`src/rtl/pipe_ctrl_pkg.sv`:
```
// Shared types for the pipeline stall/flush sequencer: FSM states and the bundle
// of per-stage hold/bubble controls.
package pipe_ctrl_pkg;

   typedef enum logic [1:0] {
      RUN      = 2'd0,
      MD_WAIT  = 2'd1,
      MEM_WAIT = 2'd2
   } state_e;

   localparam logic [4:0] REG_X0 = 5'd0;

   typedef struct packed {
      logic stall_if;
      logic stall_id;
      logic stall_ex;
      logic stall_mem;
      logic flush_id;
      logic flush_ex;
      logic flush_mem;
      logic flush_wb;
      logic md_start;
   } ctrl_t;

endpackage

```
`src/rtl/wait_timer.sv`:
```
// Counts cycles spent in a wait state and raises a sticky error once the
// count reaches WAIT_MAX. Only rst clears the error.
module wait_timer #(
   parameter int WAIT_MAX = 255
) (
   input  logic clk,
   input  logic rst,
   input  logic clear,
   input  logic count,
   output logic err
);

   localparam int CW = $clog2(WAIT_MAX + 1);
   localparam logic [CW-1:0] CNT_MAX = CW'(WAIT_MAX);

   logic [CW-1:0] cnt_q, cnt_d;
   logic          err_q, err_d;

   // A new wait episode restarts the count even if the previous one was still counting.
   always_comb begin
      cnt_d = cnt_q;
      if (clear) begin
         cnt_d = '0;
      end else if (count && (cnt_q != CNT_MAX)) begin
         cnt_d = cnt_q + 1'b1;
      end
      err_d = err_q | (cnt_d == CNT_MAX);
   end

   always_ff @(posedge clk) begin
      if (rst) begin
         cnt_q <= '0;
         err_q <= 1'b0;
      end else begin
         cnt_q <= cnt_d;
         err_q <= err_d;
      end
   end

   assign err = err_q;

endmodule

```
`src/rtl/pipeline_ctrl.sv`:
```
// Central stall/flush sequencer for the 5-stage pipeline: resolves load-use,
// redirect, multi-cycle MUL/DIV and data-memory wait hazards.
module pipeline_ctrl
   import pipe_ctrl_pkg::*;
#(
   parameter int WAIT_MAX = 255
) (
   input  logic       clk,
   input  logic       rst,
   input  logic       MemRead_ex,
   input  logic [4:0] rdAddr_ex,
   input  logic [4:0] rs1Addr_id,
   input  logic [4:0] rs2Addr_id,
   input  logic       rs1Used_id,
   input  logic       rs2Used_id,
   input  logic       BranchTaken_ex,
   input  logic       MulDiv_ex,
   input  logic       md_done,
   input  logic       dmem_req_mem,
   input  logic       dmem_ready,
   output logic       Stall_if,
   output logic       Stall_id,
   output logic       Stall_ex,
   output logic       Stall_mem,
   output logic       Flush_id,
   output logic       Flush_ex,
   output logic       Flush_mem,
   output logic       Flush_wb,
   output logic       md_start,
   output logic       busy,
   output logic       wait_err
);

   state_e state_q, state_d;
   logic   busy_q;
   ctrl_t  ctrl;
   logic   load_use;
   logic   tail_en;
   logic   tmr_clear;
   logic   tmr_count;

   assign load_use = MemRead_ex && (rdAddr_ex != REG_X0) &&
                     ((rs1Used_id && (rs1Addr_id == rdAddr_ex)) ||
                      (rs2Used_id && (rs2Addr_id == rdAddr_ex)));

   always_comb begin
      ctrl    = '0;
      state_d = state_q;
      tail_en = 1'b0;
      unique case (state_q)
         RUN: begin
            if (dmem_req_mem && !dmem_ready) begin
               ctrl.stall_if  = 1'b1;
               ctrl.stall_id  = 1'b1;
               ctrl.stall_ex  = 1'b1;
               ctrl.stall_mem = 1'b1;
               ctrl.flush_wb  = 1'b1;
               state_d        = MEM_WAIT;
            end else begin
               tail_en = 1'b1;
            end
         end
         MEM_WAIT: begin
            if (!dmem_ready) begin
               ctrl.stall_if  = 1'b1;
               ctrl.stall_id  = 1'b1;
               ctrl.stall_ex  = 1'b1;
               ctrl.stall_mem = 1'b1;
               ctrl.flush_wb  = 1'b1;
            end else begin
               state_d = RUN;
               tail_en = 1'b1;
            end
         end
         MD_WAIT: begin
            // md_done cycle releases everything so the result lands in EX/MEM.
            if (!md_done) begin
               ctrl.stall_if  = 1'b1;
               ctrl.stall_id  = 1'b1;
               ctrl.stall_ex  = 1'b1;
               ctrl.flush_mem = 1'b1;
            end else begin
               state_d = RUN;
            end
         end
         default: state_d = RUN;
      endcase

      // Lower-priority rules, shared by RUN and the MEM_WAIT exit cycle.
      if (tail_en) begin
         if (MulDiv_ex) begin
            ctrl.md_start  = 1'b1;
            ctrl.stall_if  = 1'b1;
            ctrl.stall_id  = 1'b1;
            ctrl.stall_ex  = 1'b1;
            ctrl.flush_mem = 1'b1;
            state_d        = MD_WAIT;
         end else if (BranchTaken_ex) begin
            ctrl.flush_id = 1'b1;
            ctrl.flush_ex = 1'b1;
         end else if (load_use) begin
            ctrl.stall_if = 1'b1;
            ctrl.stall_id = 1'b1;
            ctrl.flush_ex = 1'b1;
         end
      end

      if (rst) begin
         ctrl    = '0;
         state_d = RUN;
      end
   end

   always_ff @(posedge clk) begin
      if (rst) begin
         state_q <= RUN;
         busy_q  <= 1'b0;
      end else begin
         state_q <= state_d;
         busy_q  <= (state_d != RUN);
      end
   end

   assign tmr_clear = (state_d != RUN) && (state_d != state_q);
   assign tmr_count = (state_q != RUN);

   wait_timer #(
      .WAIT_MAX (WAIT_MAX)
   ) u_wait_timer (
      .clk   (clk),
      .rst   (rst),
      .clear (tmr_clear),
      .count (tmr_count),
      .err   (wait_err)
   );

   assign Stall_if  = ctrl.stall_if;
   assign Stall_id  = ctrl.stall_id;
   assign Stall_ex  = ctrl.stall_ex;
   assign Stall_mem = ctrl.stall_mem;
   assign Flush_id  = ctrl.flush_id;
   assign Flush_ex  = ctrl.flush_ex;
   assign Flush_mem = ctrl.flush_mem;
   assign Flush_wb  = ctrl.flush_wb;
   assign md_start  = ctrl.md_start;
   assign busy      = busy_q && !rst;

endmodule

```
`config.mk`:
```
export PLATFORM = ihp-sg13g2
export DESIGN_NAME = pipeline_ctrl
export DESIGN_NICKNAME = d
export VERILOG_FILES = /design/src/rtl/pipe_ctrl_pkg.sv /design/src/rtl/wait_timer.sv /design/src/rtl/pipeline_ctrl.sv
export SDC_FILE = /design/constraint.sdc
export NUM_CORES = 1
export LEC_CHECK = 0
export BUFFER_PORTS_ARGS = -buffer_cell sg13g2_buf_2
export CORE_AREA = 22 22 85 88
export DETAILED_ROUTE_END_ITERATION = 16
export DIE_AREA = 0 0 107 110
export GPL_TIMING_DRIVEN = 0
export MAX_ROUTING_LAYER = Metal4
export PLACE_DENSITY = 0.66
export RECOVER_POWER = 100
export SYNTH_ARGS = -nofsm -noshare
export SYNTH_HDL_FRONTEND = slang
export SYNTH_HIERARCHICAL = 1
export SYNTH_SLANG_ARGS = --single-unit
```
`constraint.sdc`:
```
create_clock -name clk -period 1.08 [get_ports clk]
set_input_delay 0.108 -clock clk [delete_from_list [all_inputs] [get_ports clk]]
set_output_delay 0.108 -clock clk [all_outputs]
set_load 0.05 [all_outputs]
```
==> results_dict.tcl, run 1 <==
set metrics [dict create \
    grt_setup_unrepaired "true" \
    multi_input_area_sq_um 945 \
    gr-usage-all-layers_pct 6.17 \
    p_sw_mw 0.212 \
    fin_crit_ns 1.10 \
    grt_pass1_wl_um 5700 \
    synth.avg_cell_area_sq_um 14.2 \
    violations "negative setup slack" \
    syn_inst 114 \
    critPathMaxStageDelay_ns 0.21 \
    cp.depth 5 \
    clock-sinks 12 \
    ant_nets 0 \
    hpwl_um 3030 \
    nFillCells 247 \
    htreeDepth 1 \
    drt_iter0_markers 65 \
    fin_util_pct 53.9 \
    synth_top_cell_area_share_pct 36.3 \
    overflow 0 \
    holdPathEnd "u_wait_timer/err" \
    r2r_cells 8 \
    n_tap_cell 0 \
    grt_max_degree 9 \
    post-place-cells 160 \
    drtPass1Iterations 4 \
    critPathMaxFanout 3 \
    finalCritPeriodShare_pct 102 \
    wl_metal3_um 1610 \
    synth_cell_types 30 \
    core_sq_um 4040 \
    clk_latency_ns 0.17 \
    worst_ep_arrival_time_ns 0.99 \
    cp_slowest_cell "dfrbpq_2" \
    synth_area_leader_cell "dfrbpq_1" \
    cts_inserted_buffers 3 \
    fin_nets 198 \
    totalPowerFinal_mw 0.975 \
    slew_violations 0 \
    synth_common_cells "dfrbpq_1 (12), inv_1 (10), o21ai_1 (9)" \
    path_cells "nor2_2, or2_1, nand4_1, o21ai_1, buf_4" \
    cellLeakagePower_nw 127 \
    start_util_pct 40.1 \
    fin_skew_ns 0.00585 \
    synth_area_sq_um 1620 \
    max_cap_violations 0 \
    holdPathStages 3 \
    crit_buf_inv 1 \
    area_growth_pct 34.4 \
    tightest_slew_ns 0.220 \
    root_buffer "buf_2" \
    p_sw_share_pct 21.8 \
    layout-drive-gt1-share_pct 30.4 \
    fin_ws_ns -0.0211 \
    worst_setup_path_start_kind "register" \
    worstHoldPathType "input pin to register" \
    metal4_length_um 89 \
    p_seq_share_pct 63.4 \
    maxSlewHeadroom_pct 91.2 \
    critPathKind "register to output pin" \
    dieArea_sq_um 11800 \
    synth_most_common_cell "dfrbpq_1" \
    worstReg2RegEnd "u_wait_timer/err" \
    layout.cells.non_filler 171 \
    gp_congestion 0.740 \
    finalHoldViolCount 0 \
    insertedDiodeCount 0 \
    area.sequential_sq_um 591 \
    io_buffers 35 \
    synthTopCellsByArea "dfrbpq_1 (36%), xor2_1 (7.2%), o21ai_1 (5.0%), nand4_1 (4.7%), a21oi_1 (4.5%)" \
    yosysWarnings 4 \
    antenna_found_initial 0 \
    status "complete, but fails checks" \
    r2r_slack_ns 0.04 \
    num_vias 919 \
    io_pins 36 \
    p_int_mw 0.762 \
    crit_required_ns 0.97 \
    num_rows 17 \
    die_w_um 107 \
    cp-end-kind "output pin" \
    routed_wl_um 3770 \
    p_per_area_nw_per_um2 448 \
    finalSetupViolations 2 \
    ir_worst_vdd_mv 3.86 \
    power.share.clock_pct 14.6 \
    fanout_violations 0 \
    grt_pass1_vias 936 \
    fmax_mhz 908 \
    synth-seq-cells 12 \
    ys.flop_type "dfrbpq_1" \
    path_clk_slew_ns 0.06 \
    combPwrFrac_pct 22.0 \
    cts_hold_buffers 0 \
    drcViolationCount 0 \
    r2r_start "state_q[0]" \
    hold_start "rst" \
    ys_seq_area_share_pct 36.3 \
    clk_path_buf_depth 2 \
    wl_metal2_um 2070 \
    die_height_um 110 \
    post_drt_wl_per_cell_um 22.1 \
    tritoncts "built" \
    avgViaCountPerCell 5.37 \
    crit_family "simple AND/OR/NAND/NOR gates" \
]
-- stage by stage --
| stage | setup TNS, ns | setup WS [ns] | hold WS, ns | cell area (sq um) |
|---|---|---|---|---|
| 5_1_grt | -0.318 | -0.0932 | 0.206 | 2180 |
| 3_3_place_gp | 0 | 0.0240 | 0.284 | 2020 |
| 4_1_cts | -0.0268 | -0.0268 | 0.193 | 2120 |
| 2_1_floorplan | -0.181 | -0.181 | 0.233 | 1700 |
| 3_5_place_dp | 0 | 0.0156 | 0.290 | 2030 |
| 6_report | -0.0353 | -0.0211 | 0.206 | 2180 |
-- worst register-to-register path, delay by kind of cell, from the launching register on --
| family | cells | stage delay, ns |
|---|---|---|
| AO/OA/AOI/OAI | 3 | 0.21 |
| buffers and inverters | 1 | 0.07 |
| flip-flops | 1 | 0.21 |
| AND/OR/NAND/NOR | 4 | 0.42 |
-- how the worst max path moves through the flow --
stage	startpoint	to	slack, ns
finish	state_q[1]	Flush_ex	-0.02
CTS	state_q[0]	Flush_ex	-0.03
detailed placement	state_q[0]	u_wait_timer/err	0.02
floorplan	rs2Addr_id[0]	Stall_if	-0.18
global route	state_q[1]	Flush_ex	-0.09
global placement	state_q[0]	u_wait_timer/err	0.02
-- cell usage in the layout, fill, tap and decap left out, types with 4 or more instances in the layout --
cell type | Yosys | final
buf_2 | 0 | 32
tiehi | 2 | 12
buf_1 | 2 | 11
inv_1 | 10 | 10
dfrbpq_1 | 12 | 10
o21ai_1 | 9 | 9
xor2_1 | 8 | 8
a21oi_1 | 8 | 7
nand4_1 | 7 | 7
and2_1 | 6 | 6
or2_1 | 5 | 5
nor2_1 | 8 | 5
nor2_2 | 1 | 4
nor3_1 | 4 | 4
buf_4 | 0 | 4
nand3_1 | 4 | 4
-- layout make-up --
class / count / share of cell area [%]
multi-input combinational: 87 / 43.4
sequential: 12 / 27.2
timing repair buffer: 44 / 19.8
tie: 12 / 4.00
inverter: 10 / 2.50
buffer: 3 / 1.83
clock buffer: 3 / 1.25
-- state kept, by name, indices dropped and copies added, names as in the netlist --
name                count
state_q                 2
u_wait_timer/err        1
busy_q                  1
u_wait_timer/cnt_q      8
-- per-layer routing --
metal,share of wire (%),track usage [%],up-vias
Metal3,43,6.88,18
Metal4,2.4,0,0
Metal1,-,-,509
Metal5,0,-,-
Metal2,55,11.4,392
-- repair_timing --
action                                  in CTS  in global routing
setup buffers                                5                  3
resized for setup                            8                  8
endpoints found under the hold margin        0                  0
endpoints found under the setup margin       5                  7
pin swaps                                    3                 11
cloned                                       0                  0
-- power by group through the flow --
stage                     clock network [mW]  logic (mW)  registers (mW)
after global routing                   0.166       0.228           0.616
after floorplan                            0       0.116           0.627
final                                  0.142       0.215           0.618
after detailed placement                   0       0.185           0.628
after CTS                              0.151       0.201           0.617
after global placement                     0       0.181           0.628
-- cell families after synthesis --
kind of cell	after synthesis	synth area share (%)
xor+xnor	10	8.96
flops	12	36.3
other cells	2	0.896
buf+inv	13	5.71
simple gates	56	35.4
compound gates	21	12.8
Power figures use the tool's default switching activity.
==> inputs of run 2 (changes only) <==
--- a/config.mk
+++ b/config.mk
@@ -11,9 +11,8 @@
 export DIE_AREA = 0 0 107 110
 export GPL_TIMING_DRIVEN = 0
 export MAX_ROUTING_LAYER = Metal4
-export PLACE_DENSITY = 0.66
+export PLACE_DENSITY = 0.62
 export RECOVER_POWER = 100
 export SYNTH_ARGS = -nofsm -noshare
 export SYNTH_HDL_FRONTEND = slang
-export SYNTH_HIERARCHICAL = 1
 export SYNTH_SLANG_ARGS = --single-unit
==> constraint.sdc (replaced) <==
create_clock -name clk -period 1.35 [get_ports clk]
set_input_delay 0.135 -clock clk [delete_from_list [all_inputs] [get_ports clk]]
set_output_delay 0.135 -clock clk [all_outputs]
set_load 0.05 [all_outputs]
==> run 2 against run 1 <==
Effect of this change: the run now ends clean; design area is 7.8% lower; global-route usage is 0.67 points lower; first-iteration DRC count is 65% lower; sequential power is 21% lower; flip-flop and latch count stayed put; critical endpoint is now Stall_if; largest cell class unchanged.
==> results_dict.tcl, run 2 <==
set metrics [dict create \
    status "complete, no violations" \
    finalHoldViolCount 0 \
    worstHoldPathType "input pin to register" \
    fin_util_pct 49.7 \
    largest_reg_flops 8 \
    tritoncts "built" \
    fanout_violations 0 \
    path_cells "o21ai_1, buf_1, a21o_1, a21oi_2, or2_1, buf_1, buf_4" \
    gp_congestion 0.694 \
    critPathKind "register to output pin" \
    post_drt_wl_per_cell_um 22.2 \
    mostFrequentLayoutCells "buf_2 (36), buf_1 (13), tiehi (12)" \
    start_util_pct 36.9 \
    overflow 0 \
    nFillCells 257 \
    io_pins 36 \
    timing.critical_path.mode_cell "buf_1" \
    cellLeakagePower_nw 133 \
    fin_nets 182 \
    ys.flop_type "dfrbpq_1" \
    routed_wl_um 3450 \
    clk_latency_ns 0.17 \
    synth_most_common_cell "dfrbpq_1" \
    synth_common_cells "dfrbpq_1 (12), xor2_1 (10), nor2_1 (7)" \
    antenna_found_initial 0 \
    area.sequential_sq_um 591 \
    path_clk_slew_ns 0.07 \
    post-place-cells 144 \
    fmax_mhz 785 \
    final_area_sq_um 2010 \
    critPathMaxFanout 4 \
    ir_worst_vdd_mv 2.20 \
    clk_path_buf_depth 2 \
    core_sq_um 4040 \
    drcViolationCount 0 \
    worst_setup_path_start_kind "register" \
    grt_pass1_wl_um 5080 \
    p_per_area_nw_per_um2 378 \
    synth_area_leader_cell "dfrbpq_1" \
    maxSlewHeadroom_pct 91.3 \
    num_rows 17 \
    ant_nets 0 \
    critPathMaxStageDelay_ns 0.22 \
    cp-end-kind "output pin" \
    num_vias 845 \
    fin_crit_ns 1.27 \
    drtPass1Iterations 4 \
    cp_slowest_cell "dfrbpq_2" \
    totalPowerFinal_mw 0.758 \
    area_growth_pct 34.7 \
    synth_top_cell_area_share_pct 39.5 \
    htreeDepth 1 \
    top_register "u_wait_timer.cnt_q" \
    final_common_cell "buf_2" \
    largestRegisters "u_wait_timer.cnt_q (8), state_q (2)" \
    die_height_um 110 \
    grt_max_degree 9 \
    io_buffers 34 \
    insertedDiodeCount 0 \
    avgViaCountPerCell 5.45 \
    synthMuxAreaShare_pct 3.90 \
    crit_required_ns 1.22 \
    synth-compound-area-share_pct 9.74 \
    max_cap_violations 0 \
    root_buffer "buf_2" \
    die_w_um 107 \
    slew_violations 0 \
    syn_inst 98 \
    clock-sinks 12 \
    gr-usage-all-layers_pct 5.50 \
    synth_area_sq_um 1490 \
    yosys.area_share.simple_pct 30.8 \
    finalCritPeriodShare_pct 94.4 \
    synth-seq-cells 12 \
    yosys.area_share.xor_xnor_pct 11.7 \
    synth_cell_types 29 \
    multi_input_area_sq_um 865 \
    place_ws_ns 0.0610 \
    layout.cells.non_filler 155 \
    synthTopCellsByArea "dfrbpq_1 (39%), xor2_1 (9.7%), and4_1 (3.9%), nor2_1 (3.4%), a21oi_1 (3.0%)" \
    fin_ws_ns 0.0755 \
    worst_ep_arrival_time_ns 1.14 \
    grt_pass1_vias 848 \
    dieArea_sq_um 11800 \
    hpwl_um 2800 \
    ys_seq_area_share_pct 39.5 \
    finalSetupViolations 0 \
    yosysWarnings 1 \
    fin_skew_ns 0.00189 \
    cts_inserted_buffers 3 \
    n_tap_cell 0 \
    synth_comb_area_leader "simple AND/OR/NAND/NOR gates" \
    synth.avg_cell_area_sq_um 15.2 \
    layout-drive-gt1-share_pct 29.0 \
    dpl_cell_area_sq_um 1900 \
    drt_iter0_markers 23 \
    tightest_slew_ns 0.218 \
]
run 2: cell count changes in the layout (fill, tap and decap cells not counted), sizes merged, moves of 3 or more:
cell	previous run	this run
a21oi	8	5
and2	6	2
inv	10	5
mux2	0	3
nand3	4	1
nand4	7	4
o21ai	9	4
run 2: final timing paths:
kind                            slack (ns)          endpoint  cells after the start             startpoint
worst min-delay path                  0.11  u_wait_timer.err                      2                    rst
worst max register to register        0.29  u_wait_timer.err                      5  u_wait_timer.cnt_q[2]
worst min register to register        0.30  u_wait_timer.err                      2       u_wait_timer.err
worst max-delay path                  0.08          Stall_if                      7             state_q[1]
run 2: layout make-up:
| cell class | instances | share of cell area (%) |
|---|---|---|
| plain buffers | 4 | 1.54 |
| repair buffers | 43 | 18.8 |
| multi-input cells | 76 | 43.1 |
| clock buffers | 3 | 1.36 |
| flip-flops and latches | 12 | 29.5 |
| tie cells | 12 | 4.34 |
| inverters | 5 | 1.36 |
run 2: per-layer routing:
metal   wire, um  up-vias  share of wire, %  global-route usage, %
Metal1         -      455                 -                      -
Metal2      1900      378                55                   9.68
Metal3      1520       12                44                   6.53
Metal4        29        0              0.84                      0
Metal5         0        -                 0                      -
run 2: metrics by stage:
step                      setup TNS (ns)  hold slack (ns)
after floorplan                  -0.0318            0.264
after global placement                 0            0.281
after detailed placement               0            0.289
after CTS                              0            0.112
after global routing             -0.0233            0.107
final                                  0            0.111
run 2: power breakdown:
group          total [mW]  switching (mW)  internal [mW]
Sequential          0.490         0.00361          0.487
Combinational       0.149          0.0858         0.0630
Clock               0.119          0.0747         0.0447
run 2: logic make-up (layout without fill, tap and decap cells):
family / Yosys count / in the layout
xor+xnor: 12 / 12
flops: 12 / 12
compound gates: 14 / 14
simple gates: 47 / 47
mux: 3 / 3
buf+inv: 9 / 55
other cells: 1 / 12
run 2: worst max-delay path: cells and delay by family (launching register included):
kind                   cells  cell delay (ns)
flip-flops                 1             0.22
AO/OA/AOI/OAI              3             0.35
AND/OR/NAND/NOR            1             0.12
buffers and inverters      3             0.28
run 2: repair_timing:
item,CTS,global route
hold buffers,0,0
setup buffers,2,6
setup endpoints to repair,3,4
pin swaps,1,1
gates resized for setup,1,4
==> inputs of run 3 (changes only) <==
--- a/config.mk
+++ b/config.mk
@@ -11,8 +11,9 @@
 export DIE_AREA = 0 0 107 110
 export GPL_TIMING_DRIVEN = 0
 export MAX_ROUTING_LAYER = Metal4
-export PLACE_DENSITY = 0.62
+export PLACE_DENSITY = 0.68
 export RECOVER_POWER = 100
 export SYNTH_ARGS = -nofsm -noshare
 export SYNTH_HDL_FRONTEND = slang
+export SYNTH_HIERARCHICAL = 1
 export SYNTH_SLANG_ARGS = --single-unit
==> run 3 against run 2 <==
Effect of this change: core utilization up 0.090 points; clock power about the same; register-to-register slack worse by 0.07 ns; sequential share of layout area down 0.23 points; combinational power down 6%; wire length down 1.3%; via count up 4.6%; critical path type unchanged; highest routed layer unchanged; first-iteration DRC count up 130%; non-clock buffer count down 8; die area unchanged; flip-flop and latch count unchanged; final cell count up 5.2%.
==> results_dict.tcl, run 3 (same netlist as run 1, synthesis figures left out) <==
set metrics [dict create \
    finalCritPeriodShare_pct 88.6 \
    critPathMaxFanout 3 \
    cts_inserted_buffers 3 \
    die_w_um 107 \
    fin_crit_ns 1.20 \
    largestRegisters "u_wait_timer/cnt_q (8), state_q (2)" \
    grt_pass1_vias 924 \
    tightest_slew_ns 0.226 \
    clock-sinks 12 \
    htreeDepth 1 \
    io_buffers 35 \
    gr-usage-all-layers_pct 5.74 \
    gp_congestion 0.719 \
    antenna_found_initial 0 \
    status "complete, no violations" \
    grt_max_degree 9 \
    crit_required_ns 1.22 \
    clk_latency_ns 0.17 \
    cts_setup_buffers 0 \
    p_per_area_nw_per_um2 373 \
    drt_iter0_markers 54 \
    avgViaCountPerCell 5.42 \
    cp-startpoint "state_q[1]" \
    worstHoldPathType "input pin to register" \
    cellLeakagePower_nw 132 \
    cp-end-kind "output pin" \
    drtPass1Iterations 4 \
    insertedDiodeCount 0 \
    grt_pass1_wl_um 5230 \
    clk_path_buf_depth 2 \
    fmax_mhz 836 \
    grt_setup_unrepaired "false" \
    worst_setup_path_start_kind "register" \
    post_drt_wl_per_cell_um 20.9 \
    wl_metal3_um 1490 \
    fin_util_pct 49.8 \
    start_util_pct 40.1 \
    ir_worst_vdd_mv 2.28 \
    top_register "u_wait_timer/cnt_q" \
    n_tap_cell 0 \
    finalSetupViolations 0 \
    hpwl_um 2940 \
    r2r_cells 7 \
    slew_violations 0 \
    maxSlewHeadroom_pct 91.0 \
    totalPowerFinal_mw 0.749 \
    ant_nets 0 \
    fin_setup_tns_ns 0 \
    whs_ns 0.201 \
    metal4_length_um 122 \
    r2r_start "state_q[0]" \
    worst_ep_arrival_time_ns 1.06 \
    fin_skew_ns 0.00381 \
    fanout_violations 0 \
    core_sq_um 4040 \
    dieArea_sq_um 11800 \
    cts_hold_buffers 0 \
    overflow 0 \
    final_common_cell "buf_2" \
    fin_nets 190 \
    die_height_um 110 \
    largest_reg_flops 8 \
    multi_input_area_sq_um 925 \
    worstReg2RegEnd "u_wait_timer/cnt_q[7]" \
    nFillCells 253 \
    num_vias 884 \
    finalHoldViolCount 0 \
    io_pins 36 \
    area.sequential_sq_um 588 \
    layout-drive-gt1-share_pct 20.9 \
    root_buffer "buf_2" \
    num_rows 17 \
    mostFrequentLayoutCells "buf_2 (28), buf_1 (14), dfrbpq_1 (12), tiehi (12), inv_1 (10)" \
    max_cap_violations 0 \
    cts_resized 0 \
    wl_metal2_um 1790 \
    path_clk_slew_ns 0.07 \
    tritoncts "built" \
    crit_path_end "Stall_if" \
    drcViolationCount 0 \
    area_growth_pct 24.1 \
    critPathKind "register to output pin" \
    r2r_slack_ns 0.22 \
    routed_wl_um 3400 \
]
[run 3: worst min path at each step]
stage | startpoint | endpoint | slack, ns | depth (start not counted)
global route | dmem_ready | state_q[1] | 0.20 | 3
CTS | dmem_ready | state_q[1] | 0.19 | 3
detailed placement | u_wait_timer/err | u_wait_timer/err | 0.29 | 2
floorplan | rst | u_wait_timer/err | 0.26 | 2
finish | dmem_ready | state_q[1] | 0.20 | 3
global placement | u_wait_timer/err | u_wait_timer/err | 0.28 | 2
[run 3: area by class of cell]
class / count / area share (%)
Multi-Input combinational cell: 87 / 46.0
Timing Repair Buffer: 36 / 15.3
Sequential cell: 12 / 29.2
Inverter: 10 / 2.71
Buffer: 3 / 1.08
Clock buffer: 3 / 1.35
Tie cell: 12 / 4.33
[run 3: critical path: stages, from the launching register on]
cell	delay, ns
dfrbpq_1	0.21
or2_1	0.12
a21oi_1	0.08
nand2_1	0.11
o21ai_1	0.07
buf_1	0.09
buf_1	0.20
[run 3: layer usage]
metal   GRT usage, %  vias to the layer above  share of wire (%)
Metal5             -                        -                  0
Metal4             0                        0                3.6
Metal3          6.56                       27                 44
Metal2          10.4                      366                 53
Metal1             -                      491                  -
[run 3: per-stage QoR]
stage	setup WS, ns	cell area (sq um)	cells
after global placement	0.279	2010	159
after global routing	0.0678	2010	163
after floorplan	0.00399	1690	124
after CTS	0.174	2040	163
after detailed placement	0.240	2020	160
final	0.154	2010	163
[run 3: power breakdown]
group          internal (mW)  switching (mW)
sequential             0.489         0.00507
combinational         0.0546          0.0852
clock                 0.0445          0.0711
total                  0.588           0.161
